<file path="src/rtl/menu_pkg.sv">
// Shared types and constants for the attract-menu jump sequencer.
package menu_pkg;

    localparam int NUM_COLORS = 5;
    localparam int COLOR_W    = 3;
    localparam int CNT_W      = 32;

    typedef enum logic [2:0] {
        ST_IDLE      = 3'd0,
        ST_FIRE      = 3'd1,
        ST_WAIT_ACK  = 3'd2,
        ST_WAIT_DONE = 3'd3,
        ST_ADVANCE   = 3'd4,
        ST_FINISHED  = 3'd5
    } menu_state_t;

    function automatic logic [COLOR_W-1:0] next_color(input logic [COLOR_W-1:0] c);
        return (c == COLOR_W'(NUM_COLORS - 1)) ? '0 : c + 1'b1;
    endfunction

endpackage

</file>
<file path="src/rtl/menu_timer.sv">
// Clearable saturating up-counter; tc is high once the count reaches LIMIT-1.
import menu_pkg::*;

module menu_timer #(
    parameter logic [31:0] LIMIT = 32'd1
) (
    input  logic clk,
    input  logic reset,
    input  logic clr,
    input  logic en,
    output logic tc
);

    // A zero limit behaves like a limit of one rather than underflowing.
    localparam logic [CNT_W-1:0] TC_VAL = (LIMIT == 32'd0) ? {CNT_W{1'b0}} : CNT_W'(LIMIT - 32'd1);

    logic [CNT_W-1:0] count;

    function automatic logic [CNT_W-1:0] sat_inc(input logic [CNT_W-1:0] v);
        return (v == {CNT_W{1'b1}}) ? v : v + 1'b1;
    endfunction

    always_ff @(posedge clk) begin
        if (reset || clr) begin
            count <= '0;
        end else if (en) begin
            count <= sat_inc(count);
        end
    end

    assign tc = (count >= TC_VAL);

endmodule

</file>
<file path="src/rtl/menu_sequencer.sv">
// Menu jump sequencer: issues jump commands to the mover and cycles the top-face colour.
// Optional MENU_AUTOJUMP_EN adds an idle timer that fires jumps with no button input.
import menu_pkg::*;

module menu_sequencer #(
    parameter logic [31:0] AUTO_PERIOD    = 32'd50_000_000,
    parameter logic [31:0] JUMPS_TO_START = 32'd8,
    parameter logic [31:0] MOVE_TIMEOUT   = 32'd10_000_000
) (
    input  logic               clk,
    input  logic               reset,
    input  logic               btn_jump,
    input  logic               done_move,
    output logic               jump_pulse,
    output logic [COLOR_W-1:0] color_idx,
    output logic               menu_active,
    output logic               start_game,
    output logic               busy,
    output logic               timeout_flag
);

    menu_state_t      state, state_n;
    logic             pending;
    logic [CNT_W-1:0] jump_count;
    logic             busy_st;
    logic             waiting;
    logic             hs_clr;
    logic             hs_tc;
    logic             auto_req;
    logic             req;

    function automatic logic [CNT_W-1:0] sat_inc(input logic [CNT_W-1:0] v);
        return (v == {CNT_W{1'b1}}) ? v : v + 1'b1;
    endfunction

    assign busy_st = (state inside {ST_FIRE, ST_WAIT_ACK, ST_WAIT_DONE});
    assign waiting = (state inside {ST_WAIT_ACK, ST_WAIT_DONE});

    // Handshake timer starts from zero in the FIRE cycle, so the timeout lands MOVE_TIMEOUT cycles after FIRE.
    assign hs_clr = (state_n == ST_FIRE);

    menu_timer #(.LIMIT(MOVE_TIMEOUT)) u_hs_timer (
        .clk   (clk),
        .reset (reset),
        .clr   (hs_clr),
        .en    (busy_st),
        .tc    (hs_tc)
    );

`ifdef MENU_AUTOJUMP_EN
    logic idle_en;
    logic idle_tc;

    assign idle_en = (state == ST_IDLE) && !btn_jump && !pending;

    menu_timer #(.LIMIT(AUTO_PERIOD)) u_idle_timer (
        .clk   (clk),
        .reset (reset),
        .clr   (!idle_en),
        .en    (idle_en),
        .tc    (idle_tc)
    );

    assign auto_req = (state == ST_IDLE) && idle_tc;
`else
    assign auto_req = 1'b0;
`endif

    assign req = btn_jump || pending || auto_req;

    always_comb begin
        state_n = state;
        case (state)
            ST_IDLE:      if (req) state_n = ST_FIRE;
            ST_FIRE:      state_n = ST_WAIT_ACK;
            ST_WAIT_ACK: begin
                if (hs_tc)           state_n = ST_ADVANCE;
                else if (!done_move) state_n = ST_WAIT_DONE;
            end
            ST_WAIT_DONE: if (hs_tc || done_move) state_n = ST_ADVANCE;
            ST_ADVANCE:   state_n = (jump_count == JUMPS_TO_START) ? ST_FINISHED : ST_IDLE;
            ST_FINISHED:  state_n = ST_FINISHED;
            default:      state_n = ST_IDLE;
        endcase
    end

    // Outputs are registered from the next state so they line up with the state register.
    always_ff @(posedge clk) begin
        if (reset) begin
            state        <= ST_IDLE;
            pending      <= 1'b0;
            color_idx    <= '0;
            jump_count   <= '0;
            timeout_flag <= 1'b0;
            jump_pulse   <= 1'b0;
            start_game   <= 1'b0;
            busy         <= 1'b0;
            menu_active  <= 1'b1;
        end else begin
            state       <= state_n;
            jump_pulse  <= (state_n == ST_FIRE);
            busy        <= (state_n inside {ST_FIRE, ST_WAIT_ACK, ST_WAIT_DONE});
            start_game  <= (state_n == ST_FINISHED) && (state != ST_FINISHED);
            menu_active <= (state_n != ST_FINISHED);

            if ((state == ST_IDLE) && req) begin
                pending <= 1'b0;
            end else if (btn_jump && (busy_st || (state == ST_ADVANCE))) begin
                pending <= 1'b1;
            end

            if (waiting && hs_tc) begin
                timeout_flag <= 1'b1;
            end

            if (state_n == ST_ADVANCE) begin
                color_idx  <= next_color(color_idx);
                jump_count <= sat_inc(jump_count);
            end
        end
    end

endmodule

</file>
<file path="config.mk">
export PLATFORM = ihp-sg13g2
export DESIGN_NAME = menu_sequencer
export DESIGN_NICKNAME = d
export VERILOG_FILES = /design/src/rtl/menu_pkg.sv /design/src/rtl/menu_timer.sv /design/src/rtl/menu_sequencer.sv
export SDC_FILE = /design/constraint.sdc
export NUM_CORES = 1
export LEC_CHECK = 0
export ABC_AREA = 1
export ABC_CLOCK_PERIOD_IN_PS = 2400
export BUFFER_PORTS_ARGS = -buffer_cell sg13g2_buf_1
export CAP_MARGIN = 20
export CORE_MARGIN = 17
export CORE_UTILIZATION = 38
export DETAILED_ROUTE_END_ITERATION = 16
export GPL_TIMING_DRIVEN = 0
export PLACE_DENSITY_LB_ADDON = 0.12
export SLEW_MARGIN = 0
export SYNTH_ARGS = -nofsm -noshare
export SYNTH_HDL_FRONTEND = slang
export SYNTH_SLANG_ARGS = --single-unit
export TNS_END_PERCENT = 1
</file>
<file path="constraint.sdc">
create_clock -name clk -period 2.4 [get_ports clk]
set_input_delay 0.36 -clock clk [delete_from_list [all_inputs] [get_ports clk]]
set_output_delay 0.36 -clock clk [all_outputs]
set_load 0.005 [all_outputs]
</file>
==> flow_summary.json, run 1 <==
{
  "die_h_um": 176.8,
  "layout-drive-gt1-share": 0.1186,
  "violations": "fanout limit",
  "mostFrequentLayoutCell": "nor2_1",
  "final-setup-viol-count": 0,
  "synth_ff_type": "dfrbpq_1",
  "fillers": 1173,
  "peakVddDrop_uv": 4332,
  "grt_start_max_net_pins": 17,
  "hp-class": "flop to flop",
  "synth-seq-cells": 76,
  "p_clk_frac": 0.427,
  "grt_usage": 0.05818,
  "synthDistinctLibCells": 25,
  "power_frac_comb": 0.045,
  "fp.coreArea_um2": 19870,
  "clk_latency_ps": 300,
  "dr.pass1.iters": 4,
  "root_buffer": "buf_8",
  "diodes": 0,
  "p_int_w": 0.002801,
  "place_area_um2": 8484,
  "io_buffers": 10,
  "worst_hold_slack_ps": 283.3,
  "fmax_mhz": 444.7,
  "fp.dieW_um": 176.8,
  "mostFrequentLayoutCells": "86 x nor2_1, 83 x nand2_1, 76 x tiehi",
  "yosys_warnings": 1,
  "fin_area_um2": 9683,
  "grt_pass1_wl_um": 21370,
  "p_sw_w": 0.0005364,
  "cp.required_ps": 2570,
  "critPathLaunchType": "flop",
  "critical_path.top_delay_family": "simple AND/OR/NAND/NOR gates",
  "via_per_inst": 5.254,
  "die_area_um2": 31240,
  "arrival_ps": 2410,
  "pin_count": 12,
  "antenna_found_initial": 0,
  "final_nets": 702,
  "critPathSlowestCell": "dfrbpq_2",
  "tightestPinTransition_ps": 407.8,
  "power_density_nw_per_um2": 344.7,
  "cts_max_level": 4,
  "slew_headroom": 0.8374,
  "area_delta_synth_final_pct": 25.05,
  "grt_overflow": 0,
  "critPathMaxFanout": 8,
  "gr-usage-metal4": 0.0005779,
  "fin_crit_sh": 0.9369,
  "post-dp-hpwl_um": 9255,
  "status": "complete, but fails checks",
  "hold_buffers": 0,
  "skew_ps": 16.52,
  "end_kind": "flop",
  "period_needed_ps": 2249,
  "wl_metal2_um": 7397,
  "clkSinkCount": 76,
  "syn_inst": 551,
  "ant_nets": 0,
  "totalPowerFinal_w": 0.003338,
  "drc": 0,
  "drt_iter0_markers": 141,
  "use_metal3": 0.08906,
  "drv_fanout": 1,
  "synth.avg_cell_area_um2": 14.05,
  "clkTransAtPathRegs_ps": 30,
  "top_usage_layer": "Metal2",
  "rsz0062_at_grt": "yes",
  "maxCapViolCount": 0,
  "hold_viol": 0,
  "vias": 3678,
  "cp.buffers_inverters": 3,
  "start_util": 0.3897,
  "first_global_vias": 3694,
  "swShare": 0.1607,
  "gp_congestion": 0.4355,
  "wl_metal4_um": 229,
  "synth_area_um2": 7744,
  "tap_cells": 0,
  "grt_use_metal2": 0.1500,
  "p_leak_nw": 684.4,
  "crit_type": "flop to flop",
  "crit_chain": "nand3_1, nor3_2, nand4_1, nor3_2, nand4_1, nor3_2, nand4_1, nor3_2, nand4_1, buf_4, buf_8, buf_2, nand3_1, nand2_1, nor2_2",
  "wl_per_cell_um": 18.16,
  "slew_viol_final": 0,
  "max-clock-path-buffers": 2,
  "std_cell_rows": 37,
  "slowest_delay_ps": 210,
  "cts_buffers": 17,
  "metal3_length_um": 5080,
  "tritoncts": "done",
  "seq_area_frac_synth": 0.4808,
  "power_frac_seq": 0.528,
  "wl_um": 12710,
  "r2r_slack_ps": 150
}
[per-layer routing]
layer / vias to the layer above / part of all wire
Metal1: 2051 / -
Metal2: 1576 / 0.58
Metal3: 49 / 0.40
Metal4: 2 / 0.018
Metal5: - / 0.00031
[cell usage after synthesis (all sizes together) (10+ instances only)]
cell type,instances,share of area
nand3,40,0.047
inv,64,0.045
nand4,14,0.020
a21oi,20,0.023
xnor2,20,0.037
nor3,50,0.065
nor4,10,0.014
nor2b,16,0.019
dfrbpq,76,0.48
o21ai,11,0.013
buf,21,0.035
nor2,107,0.10
nand2,89,0.084
[power groups by stage]
stage	Clock (W)	Sequential, W	Combinational, W
finish	0.00143	0.00176	0.000149
global route	0.00152	0.00176	0.000172
CTS	0.00146	0.00176	0.000140
detailed placement	0	0.00178	0.000139
global placement	0	0.00178	0.000129
floorplan	0	0.00177	0.0000977
[tightest hold or removal path: stages (launching register included)]
cell	delay, ps
dfrbpq_1	170
a21oi_1	40
nor2_1	30
[registers in the layout (all words and copies together), names as in the netlist]
name              count
start_game            1
menu_active           1
timeout_flag          1
u_hs_timer.count     32
state                 3
jump_count           32
jump_pulse            1
pending               1
busy                  1
color_idx             3
[path summary, 6_finish.rpt]
kind / from / to / depth (start not counted)
setup / recovery: jump_count[0] / jump_count[11] / 15
hold / removal: timeout_flag / timeout_flag / 2
setup reg to reg: jump_count[0] / jump_count[11] / 15
hold reg to reg: timeout_flag / timeout_flag / 2
[stage by stage]
step	setup slack, ps	utilization	setup TNS (ps)	instances
final	151.4	0.4873	0	700
after global routing	-71.96	0.4873	-1020	700
after CTS	-25.41	0.4698	-25.41	682
after detailed placement	-356.0	0.4270	-8911	653
after global placement	-126.9	0.4207	-3325	636
after floorplan	269.9	-	0	626
[kinds of logic after synthesis]
| family | after synthesis | share of synthesized area |
|---|---|---|
| AOI/OAI and AO/OA | 32 | 0.03772 |
| xor gates and xnor gates | 20 | 0.03749 |
| buffers and inverters | 85 | 0.08013 |
| DFF | 76 | 0.4808 |
| other | 1 | 0.0009372 |
| and+or+nand+nor | 337 | 0.3629 |
[cell type report]
cell class | count | area [µm²] | share of cell area
sequential | 76 | 3729 | 0.3850
multi-input combinational | 389 | 3516 | 0.3631
clock buffer | 17 | 749.3 | 0.07738
tie | 76 | 551.6 | 0.05696
timing repair buffer | 54 | 491.7 | 0.05078
inverter | 64 | 355.6 | 0.03672
buffer | 20 | 268.5 | 0.02773
clock inverter | 4 | 21.77 | 0.002248
[repair_timing]
item,CTS,global route
setup buffers,8,19
setup endpoints to repair,34,57
resized for setup,3,52
pin swaps,8,28
Power figures use the tool's default switching activity.
==> run 2: changes to the inputs <==
--- a/config.mk
+++ b/config.mk
@@ -7,11 +7,11 @@
 export LEC_CHECK = 0
 export ABC_AREA = 1
 export ABC_CLOCK_PERIOD_IN_PS = 2400
-export BUFFER_PORTS_ARGS = -buffer_cell sg13g2_buf_1
 export CAP_MARGIN = 20
 export CORE_MARGIN = 17
 export CORE_UTILIZATION = 38
 export DETAILED_ROUTE_END_ITERATION = 16
+export DONT_BUFFER_PORTS = 1
 export GPL_TIMING_DRIVEN = 0
 export PLACE_DENSITY_LB_ADDON = 0.12
 export SLEW_MARGIN = 0
==> run 2 against run 1 <==
  * The run still ends with fanout limit unresolved
  * Cell count unchanged
  * Sequential share of layout area up 0.46 points
  * Critical path depth is 4 higher
  * Worst setup slack got worse by 42 ps
  * Clock skew shrank 8.4 ps
  * Die area did not move
  * First-iteration DRC count is 9.9% higher
  * Register-to-register slack worse by 40 ps
  * Global-route usage barely moved
  * Maximum frequency decreased by 1.8%
  * Critical path type unchanged
==> flow_summary.json, run 2 (same netlist as run 1, synthesis figures left out) <==
{
  "layout-drive-gt1-share": 0.09571,
  "tightestPinTransition_ps": 379.1,
  "cp.buffers_inverters": 6,
  "power_frac_seq": 0.529,
  "mostFrequentLayoutCells": "102 x nor2_1, 83 x nand2_1, 76 x tiehi",
  "tritoncts": "done",
  "crit_type": "flop to flop",
  "totalPowerFinal_w": 0.003329,
  "pin_count": 12,
  "post-dp-hpwl_um": 9045,
  "drt_iter0_markers": 155,
  "dr.pass1.iters": 4,
  "grt_start_max_net_pins": 17,
  "die_h_um": 176.8,
  "antenna_found_initial": 0,
  "peakVddDrop_uv": 6037,
  "vias": 3674,
  "cp.required_ps": 2580,
  "startpoint": "jump_count[0]",
  "swShare": 0.1604,
  "critPathSlowestCell": "dfrbpq_2",
  "clkTransAtPathRegs_ps": 30,
  "rsz0062_at_grt": "yes",
  "r2r-start": "jump_count[0]",
  "mostFrequentLayoutCell": "nor2_1",
  "first_global_vias": 3747,
  "via_per_inst": 5.249,
  "start_util": 0.3897,
  "wl_um": 12520,
  "clkSinkCount": 76,
  "clk_latency_ps": 300,
  "p_sw_w": 0.0005340,
  "crit_top_cell": "nor3_2",
  "period_needed_ps": 2290,
  "area_delta_synth_final_pct": 23.50,
  "critPathLaunchType": "flop",
  "slew_headroom": 0.8488,
  "power_frac_comb": 0.041,
  "die_area_um2": 31240,
  "p_leak_nw": 689.3,
  "crit_chain": "buf_8, nand2_2, nor3_2, nand4_1, buf_2, nor3_2, nand4_1, buf_2, nor3_2, nand4_1, nor3_2, nand3_1, buf_2, nor3_2, nor2_2, buf_4, buf_4, nor2_1, nor2_1",
  "hold_viol": 0,
  "hp-start": "btn_jump",
  "arrival_ps": 2470,
  "finish.utilization": 0.4813,
  "gp_congestion": 0.4355,
  "worst_hold_slack_ps": 232.2,
  "max-clock-path-buffers": 2,
  "final-setup-viol-count": 0,
  "violations": "fanout limit",
  "status": "complete, but fails checks",
  "drv_fanout": 1,
  "slowest_delay_ps": 190,
  "fin_setup_tns_ps": 0,
  "end_kind": "flop",
  "skew_ps": 8.083,
  "p_clk_frac": 0.429,
  "p_int_w": 0.002795,
  "slew_viol_final": 0,
  "diodes": 0,
  "grt_overflow": 0,
  "reg_top3": "jump_count x32, u_hs_timer.count x32",
  "grt_pass1_wl_um": 21250,
  "fp.dieW_um": 176.8,
  "power_density_nw_per_um2": 348.1,
  "hold_buffers": 0,
  "wl_per_cell_um": 17.88,
  "ant_nets": 0,
  "final_nets": 702,
  "drc": 0,
  "maxCapViolCount": 0,
  "grt_usage": 0.05850,
  "critPathMaxFanout": 8,
  "io_buffers": 0,
  "cts_buffers": 17,
  "critical_path.top_delay_family": "simple AND/OR/NAND/NOR gates",
  "std_cell_rows": 37,
  "root_buffer": "buf_8",
  "fp.coreArea_um2": 19870,
  "hp-class": "input port to flop",
  "fin_crit_sh": 0.9543,
  "tap_cells": 0,
  "cts_max_level": 4,
  "fmax_mhz": 436.6
}
-- run 2: final cells by class --
| cell class | count | area, µm² |
|---|---|---|
| clock buffer | 17 | 749.3 |
| fill | 1176 | 10310 |
| multi-input combinational | 389 | 3469 |
| sequential | 76 | 3727 |
| inverter | 64 | 350.2 |
| tie | 76 | 551.6 |
| timing repair buffer | 53 | 420.9 |
| clock inverter | 4 | 21.77 |
| buffer | 21 | 274.0 |
-- run 2: worst register-to-register path, stage by stage, from the launching register on --
cell and delay, ps:
dfrbpq_2 190, buf_8 80, nand2_2 50, nor3_2 130, nand4_1 100, buf_2 110
nor3_2 120, nand4_1 110, buf_2 120, nor3_2 140, nand4_1 180, nor3_2 150
nand3_1 100, buf_2 120, nor3_2 130, nor2_2 80, buf_4 90, buf_4 90
nor2_1 60, nor2_1 40
-- run 2: through the flow --
step / cell area (µm²) / worst slack (ps) / instances
after CTS: 9370 / 9.402 / 687
after global routing: 9564 / -65.89 / 700
after detailed placement: 8412 / -342.0 / 643
after floorplan: 8288 / 269.9 / 626
after global placement: 8288 / -128.9 / 626
final: 9564 / 109.6 / 700
-- run 2: per-layer routing --
| layer | vias up | track usage | wire length, µm |
|---|---|---|---|
| Metal1 | 2054 | - | - |
| Metal2 | 1572 | 0.1528 | 7222 |
| Metal3 | 48 | 0.08839 | 5018 |
| Metal4 | 0 | 0 | 273 |
| Metal5 | - | 0 | 0 |
-- run 2: power by group through the flow --
stage	registers [W]	logic [W]	clock network (W)
finish	0.00176	0.000138	0.00143
global route	0.00176	0.000161	0.00152
CTS	0.00176	0.000136	0.00146
detailed placement	0.00178	0.000135	0
global placement	0.00178	0.000124	0
floorplan	0.00177	0.0000977	0
-- run 2: what timing repair did --
action / 4_1_cts / 5_1_grt
gates resized for setup: 4 / 24
endpoints found under the setup margin: 32 / 59
pin swaps: 9 / 15
setup buffers: 23 / 15
gates cloned: 0 / 0
-- run 2: worst paths after layout --
| path | depth (start not counted) | slack (ps) | end |
|---|---|---|---|
| setup / recovery | 19 | 110 | jump_count[9] |
| hold / removal | 2 | 230 | pending |
| setup reg to reg | 19 | 110 | jump_count[9] |
| hold reg to reg | 2 | 290 | u_hs_timer.count[4] |
==> run 3: changes to the inputs <==
--- a/config.mk
+++ b/config.mk
@@ -5,8 +5,7 @@
 export SDC_FILE = /design/constraint.sdc
 export NUM_CORES = 1
 export LEC_CHECK = 0
-export ABC_AREA = 1
-export ABC_CLOCK_PERIOD_IN_PS = 2400
+export ABC_CLOCK_PERIOD_IN_PS = 2850
 export CAP_MARGIN = 20
 export CORE_MARGIN = 17
 export CORE_UTILIZATION = 38
@@ -14,6 +13,7 @@
 export DONT_BUFFER_PORTS = 1
 export GPL_TIMING_DRIVEN = 0
 export PLACE_DENSITY_LB_ADDON = 0.12
+export SKIP_LAST_GASP = 1
 export SLEW_MARGIN = 0
 export SYNTH_ARGS = -nofsm -noshare
 export SYNTH_HDL_FRONTEND = slang
==> constraint.sdc (replaced) <==
create_clock -name clk -period 2.85 [get_ports clk]
set_input_delay 0.4275 -clock clk [delete_from_list [all_inputs] [get_ports clk]]
set_output_delay 0.4275 -clock clk [all_outputs]
set_load 0.005 [all_outputs]
==> run 3 against run 2 <==
  * The run still ends with fanout limit unresolved
  * Global-route usage up 0.36 points
  * Register-to-register slack gained 730 ps
  * Clock power shrank 15%
  * Via count down 2.1%
  * Non-clock buffer count shrank 19
  * Utilization down 1.7 points
  * Worst setup slack gained 730 ps
  * Area after synthesis rose by 1.6%
  * Die area grew 1.3%
  * Combinational power fell by 42%
==> flow_summary.json, run 3 <==
{
  "finish.utilization": 0.4641,
  "slew_viol_final": 0,
  "diodes": 0,
  "hp-start": "btn_jump",
  "fin_setup_tns_ps": 0,
  "wl_um": 13680,
  "fin_crit_sh": 0.7064,
  "totalPowerFinal_w": 0.002759,
  "critical_path.top_delay_family": "buffers and inverters",
  "fillers": 1217,
  "min_path_cells": 2,
  "die_h_um": 177.9,
  "clkTransAtPathRegs_ps": 30,
  "end_kind": "flop",
  "r2r-start": "u_hs_timer.count[0]",
  "r2r_cells": 11,
  "die_area_um2": 31650,
  "cts_resized": 0,
  "yosys_warnings": 1,
  "final-setup-viol-count": 0,
  "skew_ps": 8.391,
  "vias": 3598,
  "critPathSlowestCell": "dfrbpq_1",
  "synth_area_leader_cell": "dfrbpq_1",
  "pin_count": 12,
  "antenna_found_initial": 0,
  "cp.required_ps": 3010,
  "tightestPinTransition_ps": 415.7,
  "crit_chain": "nand4_1, nor2_1, o21ai_1, a221oi_1, buf_2, buf_4, buf_1, buf_2, buf_1, nand3_1, a21oi_1",
  "fmax_mhz": 496.7,
  "fp.dieW_um": 177.9,
  "area_delta_synth_final_pct": 18.38,
  "p_sw_w": 0.0004340,
  "synth_comb_area_leader": "simple AND/OR/NAND/NOR gates",
  "final_nets": 615,
  "cp.buffers_inverters": 5,
  "hp-class": "input port to flop",
  "status": "complete, but fails checks",
  "synth_compound_area_frac": 0.08508,
  "cts_setup_buffers": 0,
  "layout-drive-gt1-share": 0.05873,
  "p_leak_nw": 708.9,
  "fp.coreArea_um2": 20070,
  "grt_start_max_net_pins": 17,
  "r2r_slack_ps": 840,
  "final-seq-area_um2": 3723,
  "synth_area_um2": 7869,
  "worst_slack_ps": 836.8,
  "io_buffers": 0,
  "power_frac_seq": 0.530,
  "syn_inst": 499,
  "clk_latency_ps": 300,
  "drc": 0,
  "synth_most_common_cell": "dfrbpq_1",
  "dp_cells": 592,
  "synth-xor-area-share": 0.04980,
  "seq_area_frac_synth": 0.4731,
  "crit_type": "flop to flop",
  "hold_end": "pending",
  "grt_overflow": 0,
  "synth_area_leaders": "dfrbpq_1 47%, nor2_1 5.7%, nand3_1 5.6%, nand4_1 4.2%, xor2_1 3.9%",
  "synth_ff_type": "dfrbpq_1",
  "slew_headroom": 0.8342,
  "synthDistinctLibCells": 34,
  "maxCapViolCount": 0,
  "post_synth_and_or_nand_nor_area_fraction": 0.2965,
  "hold_buffers": 0,
  "via_per_inst": 5.869,
  "ant_nets": 0,
  "p_int_w": 0.002324,
  "tritoncts": "done",
  "clkSinkCount": 76,
  "mostFrequentLayoutCells": "76 x dfrbpq_1, 76 x tiehi, 62 x nor2_1",
  "synthMuxAreaShare": 0.02997,
  "grt_pass1_wl_um": 22500,
  "cts_max_level": 4,
  "gp_congestion": 0.4355,
  "root_buffer": "buf_8",
  "critPathMaxFanout": 8,
  "p_clk_frac": 0.441,
  "cts_buffers": 17,
  "hold_viol": 0,
  "period_needed_ps": 2013,
  "dpl_worst_slack_ps": 801.7,
  "reg_top3": "jump_count x32, u_hs_timer.count x32",
  "synth-seq-cells": 76,
  "std_cell_rows": 37,
  "power_density_nw_per_um2": 296.1,
  "r2r_end": "jump_count[29]",
  "rsz0062_at_grt": "no",
  "start_util": 0.3920,
  "arrival_ps": 2180,
  "synth.avg_cell_area_um2": 15.77,
  "peakVddDrop_uv": 2960,
  "swShare": 0.1573,
  "grt_usage": 0.06207,
  "multi_input_area_um2": 3631,
  "wl_per_cell_um": 22.32,
  "dr.pass1.iters": 4,
  "final_cell_count_no_fill": 613,
  "critPathLaunchType": "flop",
  "yosys-top-cells-count": "76 x dfrbpq_1, 62 x nor2_1, 49 x nand3_1",
  "post-dp-hpwl_um": 10170,
  "power_frac_comb": 0.029,
  "violations": "fanout limit",
  "max-clock-path-buffers": 2,
  "synth_top_area_share": 0.4731,
  "drv_fanout": 1,
  "tap_cells": 0,
  "slowest_delay_ps": 220,
  "drt_iter0_markers": 171,
  "first_global_vias": 3584
}
## run 3: cells by family after synthesis
group                     after synthesis
DFF                                    76
other                                   1
xor gates and xnor gates               27
muxes                                  13
and+or+nand+nor                       249
buffers and inverters                  70
AOI/OAI and AO/OA                      63
## run 3: worst max path at each step
stage / startpoint / end / slack (ps) / depth (start not counted)
finish: u_hs_timer.count[0] / jump_count[29] / 840 / 11
global route: u_hs_timer.count[0] / jump_count[14] / 580 / 11
CTS: u_hs_timer.count[0] / jump_count[29] / 780 / 11
detailed placement: u_hs_timer.count[0] / jump_count[29] / 800 / 11
global placement: jump_count[6] / jump_count[27] / 1120 / 6
floorplan: jump_count[6] / jump_count[13] / 1400 / 8
## run 3: per-layer routing
metal,wire length (µm),global-route usage,part of all wire
Metal5,0,0,0
Metal4,186,0,0.014
Metal3,5477,0.09026,0.40
Metal2,8017,0.1665,0.59
## run 3: worst register-to-register path: stages, from the launching register on
cell and delay, ps:
dfrbpq_1 220, nand4_1 150, nor2_1 180, o21ai_1 170, a221oi_1 190, buf_2 130, buf_4 100, buf_1 180
buf_2 140, buf_1 190, nand3_1 120, a21oi_1 90
## run 3: power groups by stage
| stage | Clock (W) | Sequential, W | Combinational, W |
|---|---|---|---|
| after CTS | 0.00124 | 0.00146 | 0.0000810 |
| after detailed placement | 0 | 0.00148 | 0.0000801 |
| after global placement | 0 | 0.00148 | 0.0000730 |
| after global routing | 0.00129 | 0.00146 | 0.0000938 |
| final | 0.00122 | 0.00146 | 0.0000802 |
| after floorplan | 0 | 0.00147 | 0.0000554 |
## run 3: cell type report
cell class                      instances  area share
Sequential cell                        76      0.3997
Multi-Input combinational cell        352      0.3898
Clock inverter                          4    0.002337
Inverter                               33     0.01987
Tie cell                               76     0.05921
Buffer                                 37     0.03467
Clock buffer                           17     0.08044
Timing Repair Buffer                   18     0.01402
## run 3: through the flow
step / instance area, µm² / hold WS (ps)
after floorplan: 8413 / 266.0
after global placement: 8413 / 277.4
after detailed placement: 8544 / 280.0
after CTS: 9315 / 247.7
after global routing: 9315 / 239.2
final: 9315 / 258.1
